`config.mk`:
```
export PLATFORM = ihp-sg13g2
export DESIGN_NAME = conv_framer
export DESIGN_NICKNAME = d
export VERILOG_FILES = /design/src/rtl/conv_pkg.sv /design/src/rtl/conv_crc8.sv /design/src/rtl/conv_framer.sv
export SDC_FILE = /design/constraint.sdc
export NUM_CORES = 1
export LEC_CHECK = 0
export ABC_AREA = 1
export BUFFER_PORTS_ARGS = -buffer_cell sg13g2_buf_2
export CORE_ASPECT_RATIO = 0.75
export CORE_MARGIN = 20
export CORE_UTILIZATION = 45
export DETAILED_ROUTE_END_ITERATION = 6
export GPL_TIMING_DRIVEN = 0
export HOLD_SLACK_MARGIN = 0.05
export MAX_ROUTING_LAYER = Metal4
export PLACE_DENSITY = 0.68
export SETUP_SLACK_MARGIN = 0.1
export SLEW_MARGIN = 20
export SYNTH_ARGS = -nofsm -noshare
export SYNTH_HDL_FRONTEND = slang
export SYNTH_SLANG_ARGS = --single-unit
```
`constraint.sdc`:
```
create_clock -name clk -period 5.2 [get_ports clk]
set_clock_uncertainty 0.2 [all_clocks]
set_input_delay 0.52 -clock clk [delete_from_list [all_inputs] [get_ports clk]]
set_output_delay 0.52 -clock clk [all_outputs]
set_load 0.02 [all_outputs]
```
`src/rtl/conv_pkg.sv`:
```
// Shared types and constants for the convolutional-encoder framer.
// The optional CRC-8 trailer is selected with CONV_FRAMER_CRC_EN.
package conv_pkg;

    // Framer control states
    typedef enum logic [2:0] {
        S_IDLE,
        S_MASK0,
        S_MASK1,
        S_STALL,
        S_SHIFT,
        S_CRC,
        S_TAIL
    } state_t;

    // CRC-8 generator polynomial x^8 + x^2 + x + 1 (implicit x^8)
    localparam logic [7:0] CRC8_POLY = 8'h07;

    // Zero bits needed to flush an encoder with an n-stage shift register
    function automatic int tail_len(input int n);
        return n - 1;
    endfunction

endpackage

```
`src/rtl/conv_crc8.sv`:
```
// Bit-serial CRC-8 (poly 0x07, init 0x00, non-reflected) with a
// synchronous clear. Only instantiated when CONV_FRAMER_CRC_EN is defined.
module conv_crc8
    import conv_pkg::*;
(
    input  logic       clk,
    input  logic       reset,
    input  logic       clr,
    input  logic       en,
    input  logic       bit_in,
    output logic [7:0] crc
);

    logic feedback;

    assign feedback = crc[7] ^ bit_in;

    // Shift one message bit into the CRC register per enabled cycle
    always_ff @(posedge clk) begin
        // NOTE: sequential state is written with <= so every flop samples pre-edge values.
        if (reset || clr) begin
            crc <= 8'h00;
        end else if (en) begin
            crc <= {crc[6:0], 1'b0} ^ (feedback ? CRC8_POLY : 8'h00);
        end
    end

endmodule

```
`src/rtl/conv_framer.sv`:
```
// Frame serialiser feeding a programmable rate-1/2 convolutional encoder.
// Programs the encoder masks, shifts payload bytes MSB-first, optionally
// appends CRC-8 (CONV_FRAMER_CRC_EN), then N-1 zero tail bits. Input
// underflow freezes the encoder by rewriting mask0 with its current value.
module conv_framer
    import conv_pkg::*;
#(
    parameter int N = 6
) (
    input  logic         clk,
    input  logic         reset,
    input  logic         cfg_we,
    input  logic [N-1:0] cfg_mask0,
    input  logic [N-1:0] cfg_mask1,
    input  logic         frm_start,
    input  logic [7:0]   frm_len,
    input  logic [7:0]   s_data,
    input  logic         s_valid,
    output logic         s_ready,
    output logic         enc_data_in,
    output logic [1:0]   enc_load_mask,
    output logic [N-1:0] enc_mask,
    output logic         out_valid,
    output logic         frame_done,
    output logic         busy
);

    localparam logic [7:0] TAIL_LAST = 8'(tail_len(N) - 1);

    state_t       state;
    state_t       state_next;
    logic [N-1:0] mask0_q;
    logic [N-1:0] mask1_q;
    logic [7:0]   data_reg;     // remaining bits of the byte (or CRC) being shifted
    logic [7:0]   cnt;          // bits left after the one currently driven
    logic [8:0]   bytes_left;   // payload bytes not yet accepted
    logic         hs;
    logic [1:0]   load_mask_next;
    logic [N-1:0] mask_next;

    // A byte is only wanted in STALL or during the last bit of a byte with more to come
    assign s_ready = (state == S_STALL) ||
                     ((state == S_SHIFT) && (cnt == 8'd0) && (bytes_left != 9'd0));
    assign hs      = s_valid & s_ready;

`ifdef CONV_FRAMER_CRC_EN
    logic [7:0] crc_out;
    logic       crc_clr;
    logic       crc_en;
    logic       crc_bit;

    // CRC tracks each payload bit as it is loaded onto enc_data_in, so the
    // value is complete while the last payload bit is on the wire.
    assign crc_clr = (state == S_IDLE) && !cfg_we && frm_start;
    assign crc_en  = hs || ((state == S_SHIFT) && (cnt != 8'd0));
    assign crc_bit = hs ? s_data[7] : data_reg[7];

    conv_crc8 u_crc (
        .clk    (clk),
        .reset  (reset),
        .clr    (crc_clr),
        .en     (crc_en),
        .bit_in (crc_bit),
        .crc    (crc_out)
    );
`endif

    // Next-state decode plus the encoder control values for the next state
    always_comb begin
        // NOTE: every signal gets a default first, so no path can infer a latch.
        state_next     = state;
        load_mask_next = 2'b00;
        mask_next      = '0;

        case (state)
            S_IDLE: begin
                if (cfg_we) begin
                    state_next = S_MASK0;
                end else if (frm_start) begin
                    state_next = S_STALL;
                end
            end
            S_MASK0: state_next = S_MASK1;
            S_MASK1: state_next = S_IDLE;
            S_STALL: begin
                if (hs) begin
                    state_next = S_SHIFT;
                end
            end
            S_SHIFT: begin
                if (cnt == 8'd0) begin
                    if (bytes_left != 9'd0) begin
                        state_next = hs ? S_SHIFT : S_STALL;
                    end else begin
`ifdef CONV_FRAMER_CRC_EN
                        state_next = S_CRC;
`else
                        state_next = S_TAIL;
`endif
                    end
                end
            end
`ifdef CONV_FRAMER_CRC_EN
            S_CRC: begin
                if (cnt == 8'd0) begin
                    state_next = S_TAIL;
                end
            end
`endif
            S_TAIL: begin
                if (cnt == 8'd0) begin
                    state_next = S_IDLE;
                end
            end
            default: state_next = S_IDLE;
        endcase

        // MASK0 is entered only from IDLE on cfg_we, so the live cfg_mask0 is valid
        case (state_next)
            S_MASK0: begin
                load_mask_next = 2'b01;
                mask_next      = cfg_mask0;
            end
            S_MASK1: begin
                load_mask_next = 2'b10;
                mask_next      = mask1_q;
            end
            S_STALL: begin
                load_mask_next = 2'b01;
                mask_next      = mask0_q;
            end
            default: begin
                load_mask_next = 2'b00;
                mask_next      = '0;
            end
        endcase
    end

    // State register, datapath and registered encoder-side outputs
    always_ff @(posedge clk) begin
        if (reset) begin
            state         <= S_IDLE;
            mask0_q       <= '0;
            mask1_q       <= '0;
            data_reg      <= 8'h00;
            cnt           <= 8'd0;
            bytes_left    <= 9'd0;
            enc_data_in   <= 1'b0;
            enc_load_mask <= 2'b00;
            enc_mask      <= '0;
            out_valid     <= 1'b0;
            frame_done    <= 1'b0;
            busy          <= 1'b0;
        end else begin
            state         <= state_next;
            busy          <= (state_next != S_IDLE);
            enc_load_mask <= load_mask_next;
            enc_mask      <= mask_next;
            // A symbol leaves the encoder one cycle after its bit is driven
            out_valid     <= (state == S_SHIFT) || (state == S_CRC) || (state == S_TAIL);
            frame_done    <= (state == S_TAIL) && (cnt == 8'd0);
            enc_data_in   <= 1'b0;

            case (state)
                S_IDLE: begin
                    if (cfg_we) begin
                        mask0_q <= cfg_mask0;
                        mask1_q <= cfg_mask1;
                    end else if (frm_start) begin
                        bytes_left <= (frm_len == 8'd0) ? 9'd256 : {1'b0, frm_len};
                    end
                end
                S_STALL, S_SHIFT: begin
                    if (hs) begin
                        enc_data_in <= s_data[7];
                        data_reg    <= {s_data[6:0], 1'b0};
                        cnt         <= 8'd7;
                        bytes_left  <= bytes_left - 9'd1;
                    end else if (state == S_SHIFT) begin
                        if (cnt != 8'd0) begin
                            enc_data_in <= data_reg[7];
                            data_reg    <= {data_reg[6:0], 1'b0};
                            cnt         <= cnt - 8'd1;
                        end else if (bytes_left == 9'd0) begin
`ifdef CONV_FRAMER_CRC_EN
                            enc_data_in <= crc_out[7];
                            data_reg    <= {crc_out[6:0], 1'b0};
                            cnt         <= 8'd7;
`else
                            cnt         <= TAIL_LAST;
`endif
                        end
                    end
                end
`ifdef CONV_FRAMER_CRC_EN
                S_CRC: begin
                    if (cnt != 8'd0) begin
                        enc_data_in <= data_reg[7];
                        data_reg    <= {data_reg[6:0], 1'b0};
                        cnt         <= cnt - 8'd1;
                    end else begin
                        cnt <= TAIL_LAST;
                    end
                end
`endif
                S_TAIL: begin
                    if (cnt != 8'd0) begin
                        cnt <= cnt - 8'd1;
                    end
                end
                default: ;
            endcase
        end
    end

endmodule

```
### Yosys cells after proc, flatten, opt, wreduce, memory -nomap -nowiden

Index checks and enable logic that the tools add are counted.
W data, S select, Z words.

| cells by class | value |
|---|---|
| $add $sub $neg | 2 |
| equal/unequal tests | 14 |
| muxes and demuxes | 27 |
| bitwise logic cells | 2 |
| reductions and logical operators | 24 |

Operators by type and width:

| kind | count |
|---|---|
| $mux W8 | 8 |
| $mux W9 | 4 |
| $mux W3 | 7 |
| $pmux W6 S3 | 1 |
| $pmux W9 S2 | 1 |
| $logic_not A8 Y1 | 2 |
| $pmux W8 S2 | 1 |
| $pmux W3 S5 | 1 |
| $eq A3 B2 Y1 const B | 3 |
| $eq A3 B3 Y1 const B | 3 |
| $logic_not A9 Y1 | 1 |
| $reduce_bool A9 Y1 | 1 |
| $sub A9 B1 Y9 const B | 1 |
| $reduce_and A4 Y1 | 2 |
| $reduce_bool A2 Y1 | 4 |
| $reduce_bool A8 Y1 | 1 |
| $sub A8 B1 Y8 const B | 1 |
| $eq A3 B1 Y1 const B | 2 |
| $ne A2 B2 Y1 const B | 3 |
| $reduce_or A2 Y1 | 3 |
| $ne A4 B4 Y1 const B | 1 |
| $pmux W2 S2 | 1 |
| $logic_and A1 B1 Y1 | 3 |
| $logic_not A3 Y1 | 1 |
| 9 further kinds | 13 |

| word-level totals | value |
|---|---|
| bits in registers | 52 |
| input port bits | 33 |
| word-level logic and storage cells | 81 |

### Longest topological paths before layout

Gate-level depths: netlist (run 1).

| logic depth | value |
|---|---|
| depth after elaboration | 12 |
| mapped depth | 14 |
| depth with buffers taken out | 14 |

### Worst setup path after synthesis (run 1)

Ideal clock, no wire load.

| timing | value |
|---|---|
| kind | register to register |
| start | register cnt[0] (netlist name) |
| end | register mask0_q[0] |
| arrival | 1474 ps |
| required time | 4876 ps |
| path slack | 3402 ps |
| stages on the path, launching flop included | 14 |
| cells stage by stage | dfrbpq_1 nor2_2 nand3_1 nor3_2 nand3_1 nor2b_2 nand2_2 nand2_2 nand2_2 nand2_2 nand2_2 buf_2 a21oi_1 nor2_1 |

RTL lines:

| what | RTL line | text |
|---|---|---|
| end signal, assigned | conv_framer.sv:167 | `mask0_q <= cfg_mask0;` |
| end, declared | conv_framer.sv:32 | `logic [N-1:0] mask0_q;` |

### Worst setup path after layout (run 1)

| timing | value |
|---|---|
| start | register cnt[0] |
| end | register bytes_left[6] |

| between the ends | value |
|---|---|
| word-level cells in the longest chain between the ends | 7 |

Ends and longest elaborated chain:

| what | RTL line | text |
|---|---|---|
| start, declared | conv_framer.sv:35 | `logic [7:0] cnt;` |
| start signal, assigned | conv_framer.sv:183 | `cnt <= cnt - 8'd1;` |
| start signal, assigned | conv_framer.sv:208 | `cnt <= cnt - 8'd1;` |
| $logic_not A8 Y1 | conv_framer.sv:43 | `((state == S_SHIFT) && (cnt == 8'd0) && (bytes_left != 9'd0));` |
| $logic_and A1 B1 Y1 (2 in series) | conv_framer.sv:43 |  |
| $logic_or A1 B1 Y1 | conv_framer.sv:42 | `assign s_ready = (state == S_STALL) \|\|` |
| $and A1 B1 Y1 | conv_framer.sv:44 | `assign hs = s_valid & s_ready;` |
| $ne A2 B2 Y1 (no line) | n/a |  |
| $reduce_and A4 Y1 (no line) | n/a |  |
| end signal, assigned | conv_framer.sv:170 | `bytes_left <= (frm_len == 8'd0) ? 9'd256 : {1'b0, frm_len};` |
| end signal, assigned | conv_framer.sv:178 | `bytes_left <= bytes_left - 9'd1;` |
| end, declared | conv_framer.sv:36 | `logic [8:0] bytes_left;` |

Every way passes these cells.
A chain may end at the register's enable or synchronous reset.

==> summary.txt, run 1 <==
Pwr
  – Worst VDD drop: 1780 uV
  – Power Total: 0.8903 mW
  – Pleak: 298.3 nW
  – PwrDens: roughly 150 mW/mm2

Setup path
  – Critical path cell sequence: nor2_2 -> nand3_1 -> nor3_2 -> nand3_1 -> nor2b_2 -> nand2_2 -> nand2_2 -> nand2_2 -> nand2_2 -> buf_1 -> nand2_2 -> buf_4 -> buf_1 -> nand3_1 -> nand2_1 -> nor2_1
  – R2r endpoint: bytes_left[6]
  – CP max stage delay: 260 ps
  – Crit-path leading delay family: simple AND/OR/NAND/NOR gates
  – Kind of end point of the critical path: flop
  – Reg2reg path depth: 16
  – Crit path launch type: flop
  – R2r setup slk: 2720 ps
  – WP buf/inv: 3
  – CP Class: flop to flop
  – Critical path peak fanout: 8
  – Most frequent CP cell: nand2_2
  – Worst Path Required: 5110 ps
  – Worst R2R Start: cnt[0]
  – Slowest CP cell: nand3_1
  – WP data arrival: 2390 ps

Layout
  – Share of cells above drive strength 1: about 15%
  – NumNets Final: 511
  – Filler cell count: around 630
  – Commonest non-fill, non-tap cell in the layout: nand2_1
  – Antenna diode count: 0
  – Max reg flops: 9
  – Area of the multi-input gates: 0.002228 mm2
  – Fin cells: between 400 and 500
  – Most frequent cells in the layout: nand2_1, nor2_1, dfrbpq_1, tiehi, buf_2
  – P&R area growth vs syn: 20.43%
  – Register area: 0.002498 mm2

Synthesis
  – Yosys reg bits: 51
  – Post-synthesis mux area share: 0%
  – Yosys cell types: 26
  – Register area share after synthesis: 49.97%
  – Compound-Gate Fraction of Synth Area: under 10%
  – Simple-gate portion of the synthesized area: 35.60%
  – Post-synth top area share: 49.97%
  – Mapped cell area: 0.005000 mm2
  – Cells after synthesis: between 300 and 400
  – Top post-synthesis cells by area: dfrbpq_1, nand2_1, nor2_1
  – Xor-xnor portion of the synthesized cell area: 0%
  – Number of synthesis warnings: 1
  – Biggest area consumer among synthesized cells: dfrbpq_1
  – Mean Syn Cell Area: 13.93 um2
  – Combinational family with the most area after synthesis: simple AND/OR/NAND/NOR gates

Floorplanning
  – Die width: about 160 um
  – IO Pins: 46
  – Tapcells: 0
  – Die Y: 131.3 um
  – Core footprint: 0.01056 mm2
  – Die area: 0.02123 mm2
  – Rows: 23
  – Starting Density: 47.36%

STA
  – Final Max Slew Viols: 0
  – Min Tclk post-route: around 2500 ps
  – Final TNS setup: 0 ps
  – Worst-margin pin slew: 390.7 ps
  – RSZ-0062 raised after global routing: false
  – Slew HR: 84.42%
  – Peak Freq: 0.4033 GHz
  – Fin. Hold Viols: 0
  – Final Cycle Share: 47.68%
  – Max-fanout violation count: 0
  – Final setup vio count: 0

CTS
  – Number of buffers created by CTS: 9
  – Clock latency on the worst-skew pair: 240 ps
  – TritonCTS clock tree: built
  – Clk root buf: buf_4
  – CTS resizes: 0
  – Clock slew at reported path FFs: 50 ps
  – Hold_buf cts: 0
  – Clock Sinks: 51
  – H-tree depth: 3
  – Post-CTS Setup Bufs: 0
  – Clock buffer depth: 2

Min path
  – Min-Delay Endpoint: mask0_q[4]
  – Hold Crit Class: flop to flop
  – Hold path depth: 2
  – Hold Startpoint: mask0_q[4]

Place
  – GPL Wtd Cong: around 0.65
  – Port Buffers: 44
  – Dpl cells: roughly 470
  – Post-DP HPWL: around 8.1 mm

Drt
  – DRC errors left: 0
  – Routed via count: 2508
  – Via density: 5.214
  – Drt total wl: 10.13 mm
  – Routed Antenna Nets: 0
  – Pre-antenna DRT Iters: 4
  – Starting DRT DRC Count: 116
  – DR WL/cell: 21.05 um

Global routing
  – Total grt overflow: 0
  – Global-route wire length before repair: 16.24 mm
  – Initial antenna violation count: 0
  – Largest net degree at the start of global routing: 9
  – Vias in the first global route: 2658
  – GRT Util Overall: 9.229%

Outcome
  – Outcome: complete, no violations

Job
  – Max cap viols: 0
[metrics by stage]
stage | utilization, % | cell area, um2 | hold slack [ps] | setup slack [ps]
2_1_floorplan | - | 5363 | 76.78 | 3402
3_3_place_gp | 54.58 | 5763 | 88.89 | 3061
3_5_place_dp | 55.54 | 5864 | 95.89 | 2766
4_1_cts | 57.04 | 6022 | 109.8 | 2745
5_1_grt | 57.04 | 6022 | 129.7 | 2543
6_report | 57.04 | 6022 | 106.4 | 2720
[worst reg2reg max path: stages (launching register included)]
cell and delay [ps]:
dfrbpq_1 220, nor2_2 90, nand3_1 150, nor3_2 150
nand3_1 260, nor2b_2 130, nand2_2 80, nand2_2 60
nand2_2 80, nand2_2 60, buf_1 170, nand2_2 200
buf_4 140, buf_1 170, nand3_1 80, nand2_1 80
nor2_1 60
[Yosys cell counts, drive strengths merged]
master / count
inv: 33
nand4: 1
and2: 1
nor4: 1
nor2: 60
nand2: 82
nor3: 11
nand3: 35
tiehi: 1
a21o: 1
buf: 10
nor2b: 21
nand2b: 2
dfrbpq: 51
nand3b: 1
a21oi: 20
and3: 2
a22oi: 10
o21ai: 16
[layout make-up]
class	count	area share, %
sequential	51	41.49
multi-input combinational	264	37.00
timing repair buffer	58	8.316
tie	51	6.146
inverter	33	3.043
clock buffer	9	2.169
buffer	10	1.386
clock inverter	5	0.4519
[worst max-delay path by stage]
stage	endpoint	cells after the start	from	slack, ps
2_1_floorplan	mask0_q[0]	13	cnt[0]	3400
4_1_cts	bytes_left[0]	16	cnt[0]	2740
5_1_grt	bytes_left[0]	15	bytes_left[0]	2540
6_report	bytes_left[6]	16	cnt[0]	2720
3_5_place_dp	bytes_left[0]	16	cnt[0]	2770
3_3_place_gp	bytes_left[7]	14	cnt[0]	3060
[power breakdown]
part / switching, mW / total, mW / internal (mW)
Sequential: 0.0122 / 0.584 / 0.572
Clock: 0.0885 / 0.156 / 0.0668
Combinational: 0.0965 / 0.150 / 0.0538
[routing by layer]
layer | wire [um] | track usage [%] | vias up
Metal1 | - | - | 1397
Metal3 | 4870 | 11.63 | 31
Metal2 | 5113 | 15.35 | 1080
Metal4 | 144 | 0 | 0
Metal5 | 0 | - | -
[kinds of logic after synthesis]
group | count (synthesis)
AND/OR/NAND/NOR | 217
flip-flops | 51
AO/OA/AOI/OAI | 47
buffers and inverters | 43
other | 1
(Power assumes the default switching activity.)
==> inputs of run 2 (changes only) <==
--- a/config.mk
+++ b/config.mk
@@ -14,7 +14,7 @@
 export GPL_TIMING_DRIVEN = 0
 export HOLD_SLACK_MARGIN = 0.05
 export MAX_ROUTING_LAYER = Metal4
-export PLACE_DENSITY = 0.68
+export PLACE_DENSITY = 0.7
 export SETUP_SLACK_MARGIN = 0.1
 export SLEW_MARGIN = 20
 export SYNTH_ARGS = -nofsm -noshare
==> constraint.sdc (replaced) <==
create_clock -name clk -period 2 [get_ports clk]
set_clock_uncertainty 0.2 [all_clocks]
set_input_delay 0.2 -clock clk [delete_from_list [all_inputs] [get_ports clk]]
set_output_delay 0.2 -clock clk [all_outputs]
set_load 0.02 [all_outputs]
==> summary.txt, run 2 (synthesis results as in run 1) <==
Outcome
  – Outcome: complete, no violations

Drt
  – Starting DRT DRC Count: 153 (+32%)
  – Via density: 5.080 (-2.6%)
  – Routed via count: 2784 (+11%)
  – Drt total wl: 10.99 mm (+8.5%)
  – DRC errors left: 0 (unchanged)
  – Routed Antenna Nets: 0 (unchanged)
  – Pre-antenna DRT Iters: 4 (unchanged)
  – DR WL/cell: 20.05 um (-4.8%)

Floorplanning
  – Tapcells: 0 (unchanged)
  – IO Pins: 46 (unchanged)
  – Core footprint: 0.01056 mm2 (unchanged)
  – Die width: 161.7 um (unchanged)
  – Starting Density: 47.36% (unchanged)
  – Rows: 23 (unchanged)
  – Die area: 0.02123 mm2 (unchanged)
  – Die Y: 131.3 um (unchanged)

Global routing
  – Largest net degree at the start of global routing: 9 (unchanged)
  – GRT Util Overall: 9.592% (+0.36 points)
  – Vias in the first global route: 2828 (+6.4%)
  – Total grt overflow: 0 (unchanged)
  – Global-route wire length before repair: 16.98 mm (+4.6%)
  – Initial antenna violation count: 0 (unchanged)

Min path
  – Hold Startpoint: frm_len[1]
  – Min-Delay Endpoint: bytes_left[1]
  – Hold Crit Class: input port to flop
  – Hold path depth: 4 (+2)

Pwr
  – Flop pwr share: 61.9% (-3.7 points)
  – Clock power frac: 16.6% (-0.9 points)
  – Sw Ratio: 22.65% (+0.49 points)
  – Int Pwr: 1.898 mW (+170%)
  – Power Total: 2.455 mW (+180%)
  – Pleak: 265.2 nW (-11%)
  – PwrDens: 356.1 mW/mm2 (+140%)
  – Combinational share of power: 21.5% (+4.6 points)
  – Worst VDD drop: 7348 uV (+310%)
  – Total net switching power: 0.5559 mW (+180%)

CTS
  – Clock latency on the worst-skew pair: 240 ps (about the same)
  – Clock buffer depth: 2 (unchanged)
  – Number of buffers created by CTS: 9 (unchanged)
  – Clk root buf: buf_4
  – H-tree depth: 3 (unchanged)
  – Clock Sinks: 51 (unchanged)
  – TritonCTS clock tree: built
  – Clock slew at reported path FFs: 50 ps (about the same)

Setup path
  – Kind of end point of the critical path: flop
  – Crit path launch type: flop
  – Worst R2R Start: cnt[0]
  – Worst Path Required: 1900 ps (-3210 ps)
  – CP Class: flop to flop
  – Critical path peak fanout: 8 (unchanged)
  – Slowest CP cell: dfrbpq_2
  – Critical path cell sequence: nor2_2 -> nand3_1 -> nor3_2 -> nand3_1 -> buf_4 -> nor2b_2 -> buf_1 -> buf_1 -> buf_1 -> buf_2 -> a21oi_2 -> nand2_2 -> buf_2 -> buf_4 -> nor2_1 -> nor3_1
  – Most frequent CP cell: buf_1
  – R2r setup slk: 70 ps (-2650 ps)
  – WP data arrival: 1830 ps (-560 ps)
  – Reg2reg path depth: 16 (unchanged)
  – R2r endpoint: mask1_q[2]
  – CP max stage delay: 200 ps (-60 ps)

STA
  – Final Cycle Share: 96.26% (+49 points)
  – Max-fanout violation count: 0 (unchanged)
  – Fin. Hold Viols: 0 (unchanged)
  – Min Tclk post-route: 1925 ps (-554.3 ps)
  – Slew HR: 85.38% (+0.96 points)
  – Final Max Slew Viols: 0 (unchanged)
  – Worst-margin pin slew: 366.6 ps (-24.01 ps)
  – Final setup vio count: 0 (unchanged)
  – Final TNS setup: 0 ps (unchanged)
  – Peak Freq: 0.5194 GHz (+29%)
  – RSZ-0062 raised after global routing: true

Layout
  – Filler cell count: 554 (-12%)
  – Antenna diode count: 0 (unchanged)
  – Most frequent cells in the layout: nand2_1, nor2_1, buf_1, buf_2, tiehi
  – Commonest non-fill, non-tap cell in the layout: nand2_1
  – Max reg flops: 9 (unchanged)
  – Final core utilization: 65.29% (+8.2 points)
  – Share of cells above drive strength 1: 18.61% (+3.9 points)
  – P&R area growth vs syn: 37.84%
  – NumNets Final: 578 (+13%)

Job
  – Max cap viols: 0 (unchanged)

Place
  – GPL Wtd Cong: 0.6430 (-0.43%)
  – Port Buffers: 44 (unchanged)
  – Post-DP HPWL: 7.656 mm (-5.9%)
run 2: cell count changes in the layout (fill, tap and decap cells not counted), moves of 2 or more:
cell,before,now
a21oi_1,20,18
a21oi_2,0,2
buf_1,21,52
buf_2,46,51
buf_4,10,14
buf_8,0,6
dfrbpq_1,51,47
dfrbpq_2,0,4
dlygate4sd3_1,0,21
nand2_1,74,67
nand2_2,8,15
run 2: metal layers:
layer   global-route usage [%]  vias up  wire [um]
Metal1                       -     1530          -
Metal2                   16.78     1201       5740
Metal3                   11.45       53       5017
Metal4                       0        0        231
Metal5                       -        -          0
run 2: power by group through the flow:
stage               combinational (mW)  sequential, mW  clock, mW
finish                           0.527            1.52      0.408
global route                     0.580            1.52      0.452
CTS                              0.463            1.52      0.419
detailed placement               0.382            1.54          0
global placement                 0.365            1.54          0
floorplan                        0.260            1.54          0
run 2: cell type report:
type                    instances  area (um2)  area share (%)
flip-flops and latches         51        2506           36.35
multi-input cells             264        2279           33.06
repair buffers                125        1314           19.06
tie cells                      51       370.1           5.370
inverters                      33       183.3           2.659
clock buffers                   9       130.6           1.895
plain buffers                  10       83.46           1.211
clock inverters                 5       27.22          0.3948
run 2: per-stage QoR:
step / setup WS (ps) / instances / instance area, um2 / hold slack (ps)
6_report: 74.75 / 548 / 6893 / 70.46
3_5_place_dp: -371.5 / 467 / 5864 / 93.21
5_1_grt: -10.78 / 548 / 6893 / 64.31
2_1_floorplan: 202.1 / 409 / 5363 / 76.78
4_1_cts: 102.0 / 522 / 6597 / 63.14
3_3_place_gp: -136.4 / 453 / 5763 / 88.63
run 2: critical path, delay by kind of cell, from the launching register on:
| kind | cells | cell delay (ps) |
|---|---|---|
| buf+inv | 7 | 610 |
| flops | 1 | 200 |
| simple gates | 8 | 710 |
| compound gates | 1 | 70 |
run 2: worst max-delay path by stage:
stage	depth (start not counted)	end	start	slack, ps
floorplan	13	mask0_q[0]	cnt[0]	200
global placement	14	bytes_left[3]	cnt[0]	-140
detailed placement	15	bytes_left[4]	cnt[0]	-370
CTS	11	data_reg[1]	cnt[0]	100
global route	18	bytes_left[7]	cnt[0]	-10
finish	16	mask1_q[2]	cnt[0]	70
run 2: timing repair:
action | in CTS | in global routing
endpoints found under the setup margin | 45 | 46
hold buffers | 21 | 0
hold endpoints to repair | 25 | 0
resized for setup | 18 | 21
setup buffers | 20 | 26
pin swaps | 9 | 16
==> inputs of run 3 (changes only) <==
--- a/config.mk
+++ b/config.mk
@@ -9,12 +9,12 @@
 export BUFFER_PORTS_ARGS = -buffer_cell sg13g2_buf_2
 export CORE_ASPECT_RATIO = 0.75
 export CORE_MARGIN = 20
-export CORE_UTILIZATION = 45
+export CORE_UTILIZATION = 51
 export DETAILED_ROUTE_END_ITERATION = 6
 export GPL_TIMING_DRIVEN = 0
 export HOLD_SLACK_MARGIN = 0.05
 export MAX_ROUTING_LAYER = Metal4
-export PLACE_DENSITY = 0.7
+export PLACE_DENSITY = 0.78
 export SETUP_SLACK_MARGIN = 0.1
 export SLEW_MARGIN = 20
 export SYNTH_ARGS = -nofsm -noshare
==> summary.txt, run 3 (synthesis results as in run 1) <==
STA
  – Final TNS setup: -5611 ps (-5611 ps)
  – Final Cycle Share: 112.7% (+16 points)
  – Peak Freq: 0.4436 GHz (-15%)
  – RSZ-0062 raised after global routing: true
  – Final setup margin: -254.1 ps (-328.9 ps)
  – Min Tclk post-route: 2254 ps (+328.9 ps)
  – Fin. Hold Viols: 0 (unchanged)
  – Worst-margin pin slew: 239.7 ps (-127.0 ps)
  – Slew HR: 90.44% (+5.1 points)
  – Final setup vio count: 37 (+37)
  – Max-fanout violation count: 0 (unchanged)
  – Final Max Slew Viols: 0 (unchanged)

Job
  – Max cap viols: 0 (unchanged)

Layout
  – P&R area growth vs syn: 56.10%
  – Antenna diode count: 0 (unchanged)
  – Most frequent cells in the layout: buf_1, buf_2, nand2_1, tiehi, dfrbpq_1
  – Max reg flops: 9 (unchanged)
  – Final instance area: 0.007806 mm2 (+13%)
  – Final core utilization: 86.44% (+21 points)
  – NumNets Final: 620 (+7.3%)
  – Commonest non-fill, non-tap cell in the layout: buf_1
  – Share of cells above drive strength 1: 30.17% (+12 points)

CTS
  – Clk root buf: buf_4
  – Clock slew at reported path FFs: 60 ps (about the same)
  – Clock Sinks: 51 (unchanged)
  – Clock latency on the worst-skew pair: 250 ps (about the same)
  – Number of buffers created by CTS: 9 (unchanged)
  – TritonCTS clock tree: built
  – H-tree depth: 3 (unchanged)
  – Clock buffer depth: 2 (unchanged)

Pwr
  – Worst VDD drop: 3323 uV (-55%)
  – Power Total: 2.774 mW (+13%)
  – PwrDens: 355.4 mW/mm2 (-0.19%)
  – Pleak: 151.2 nW (-43%)

Place
  – Post-DP HPWL: 8.058 mm (+5.2%)
  – Placed Area: 0.005864 mm2 (unchanged)
  – Port Buffers: 44 (unchanged)
  – Dpl ws: -426.8 ps (-55.24 ps)
  – GPL Wtd Cong: 0.6740 (+4.8%)

Drt
  – Via density: 5.920 (+17%)
  – Drt total wl: 15.48 mm (+41%)
  – DR WL/cell: 26.24 um (+31%)
  – Routed Antenna Nets: 0 (unchanged)
  – Metal3 wire len: 6.188 mm (+23%)
  – Pre-antenna DRT Iters: 4 (unchanged)
  – Routed via count: 3493 (+25%)
  – Starting DRT DRC Count: 292 (+91%)
  – Detail Route Metal4 WL: 2.011 mm (+770%)
  – Metal2 WL: 7.279 mm (+27%)
  – DRC errors left: 0 (unchanged)

Setup path
  – Critical path peak fanout: 8 (unchanged)
  – CP Class: flop to flop
  – WP data arrival: 2180 ps (+350 ps)
  – Worst Path Required: 1930 ps (+30 ps)
  – Kind of end point of the critical path: flop
  – Crit path launch type: flop

Floorplanning
  – IO Pins: 46 (unchanged)
  – Die Y: 125.8 um (-4.2%)
  – Die area: 0.01941 mm2 (-8.6%)
  – Starting Density: 55.37% (+8.0 points)
  – Die width: 154.3 um (-4.6%)
  – Rows: 21 (-8.7%)
  – Core footprint: 0.009030 mm2 (-14%)
  – Tapcells: 0 (unchanged)

Global routing
  – Largest net degree at the start of global routing: 9 (unchanged)
  – Total grt overflow: 0 (unchanged)
  – Vias in the first global route: 3135 (+11%)
  – GRT Util Overall: 11.67% (+2.1 points)
  – Global-route wire length before repair: 18.68 mm (+10%)
  – Initial antenna violation count: 0 (unchanged)

Outcome
  – Violated checks: negative setup slack
  – Outcome: finished with violations

Min path
  – Hold Crit Class: input port to flop
==> run 3: changes by cell type in the layout (fill, tap and decap cells not counted), sizes merged <==
cell,change
dlygate4sd3,+1
buf,+41
==> run 3: power by group <==
| part | total (mW) | switching (mW) | internal [mW] |
|---|---|---|---|
| registers | 1.53 | 0.0369 | 1.49 |
| clock network | 0.423 | 0.249 | 0.174 |
| logic | 0.826 | 0.418 | 0.408 |
| total | 2.77 | 0.703 | 2.07 |
==> run 3: layout make-up <==
| type | count | area, um2 |
|---|---|---|
| Fill cell | 288 | 1225 |
| Clock inverter | 5 | 27.22 |
| Timing Repair Buffer | 167 | 1920 |
| Clock buffer | 9 | 130.6 |
| Multi-Input combinational cell | 264 | 2489 |
| Tie cell | 51 | 370.1 |
| Inverter | 33 | 194.1 |
| Sequential cell | 51 | 2506 |
| Buffer | 10 | 168.7 |
==> run 3: final timing paths <==
kind / slack (ps) / start / cells past startpoint / endpoint
setup / recovery: -250 / cnt[2] / 20 / bytes_left[6]
hold / removal: 70 / frm_len[3] / 4 / bytes_left[3]
setup reg to reg: -250 / cnt[2] / 20 / bytes_left[6]
hold reg to reg: 110 / mask0_q[2] / 2 / mask0_q[2]
==> run 3: worst max-delay path: stages (launching register included) <==
cell	delay [ps]
dfrbpq_1	200
inv_1	70
nand3_1	140
buf_1	110
nor3_2	90
buf_1	110
nand3_1	110
buf_2	110
nor2b_2	60
nand2_2	60
nand2_2	70
nand2_2	90
nand2_2	60
buf_8	90
nand2_2	100
buf_8	110
buf_16	70
buf_16	70
nand3_1	30
nand2_1	80
nor2_2	80
==> run 3: metal layers <==
layer | share of wire [%] | global-route usage [%]
Metal4 | 13 | 0.4523
Metal2 | 47 | 20.14
Metal3 | 40 | 13.76
Metal5 | 0 | -
==> run 3: metrics by stage <==
step	instances	hold WS [ps]
2_1_floorplan	409	76.78
6_report	590	68.54
3_5_place_dp	467	89.40
4_1_cts	552	59.08
5_1_grt	590	68.84
3_3_place_gp	453	86.75
==> run 3: timing repair <==
action                                  CTS  global route
resized for setup                        26           111
hold endpoints to repair                 25             0
cloned                                    0             0
pin swaps                                16            36
hold buffers                             22             0
endpoints found under the setup margin   46            44
setup buffers                            49            38
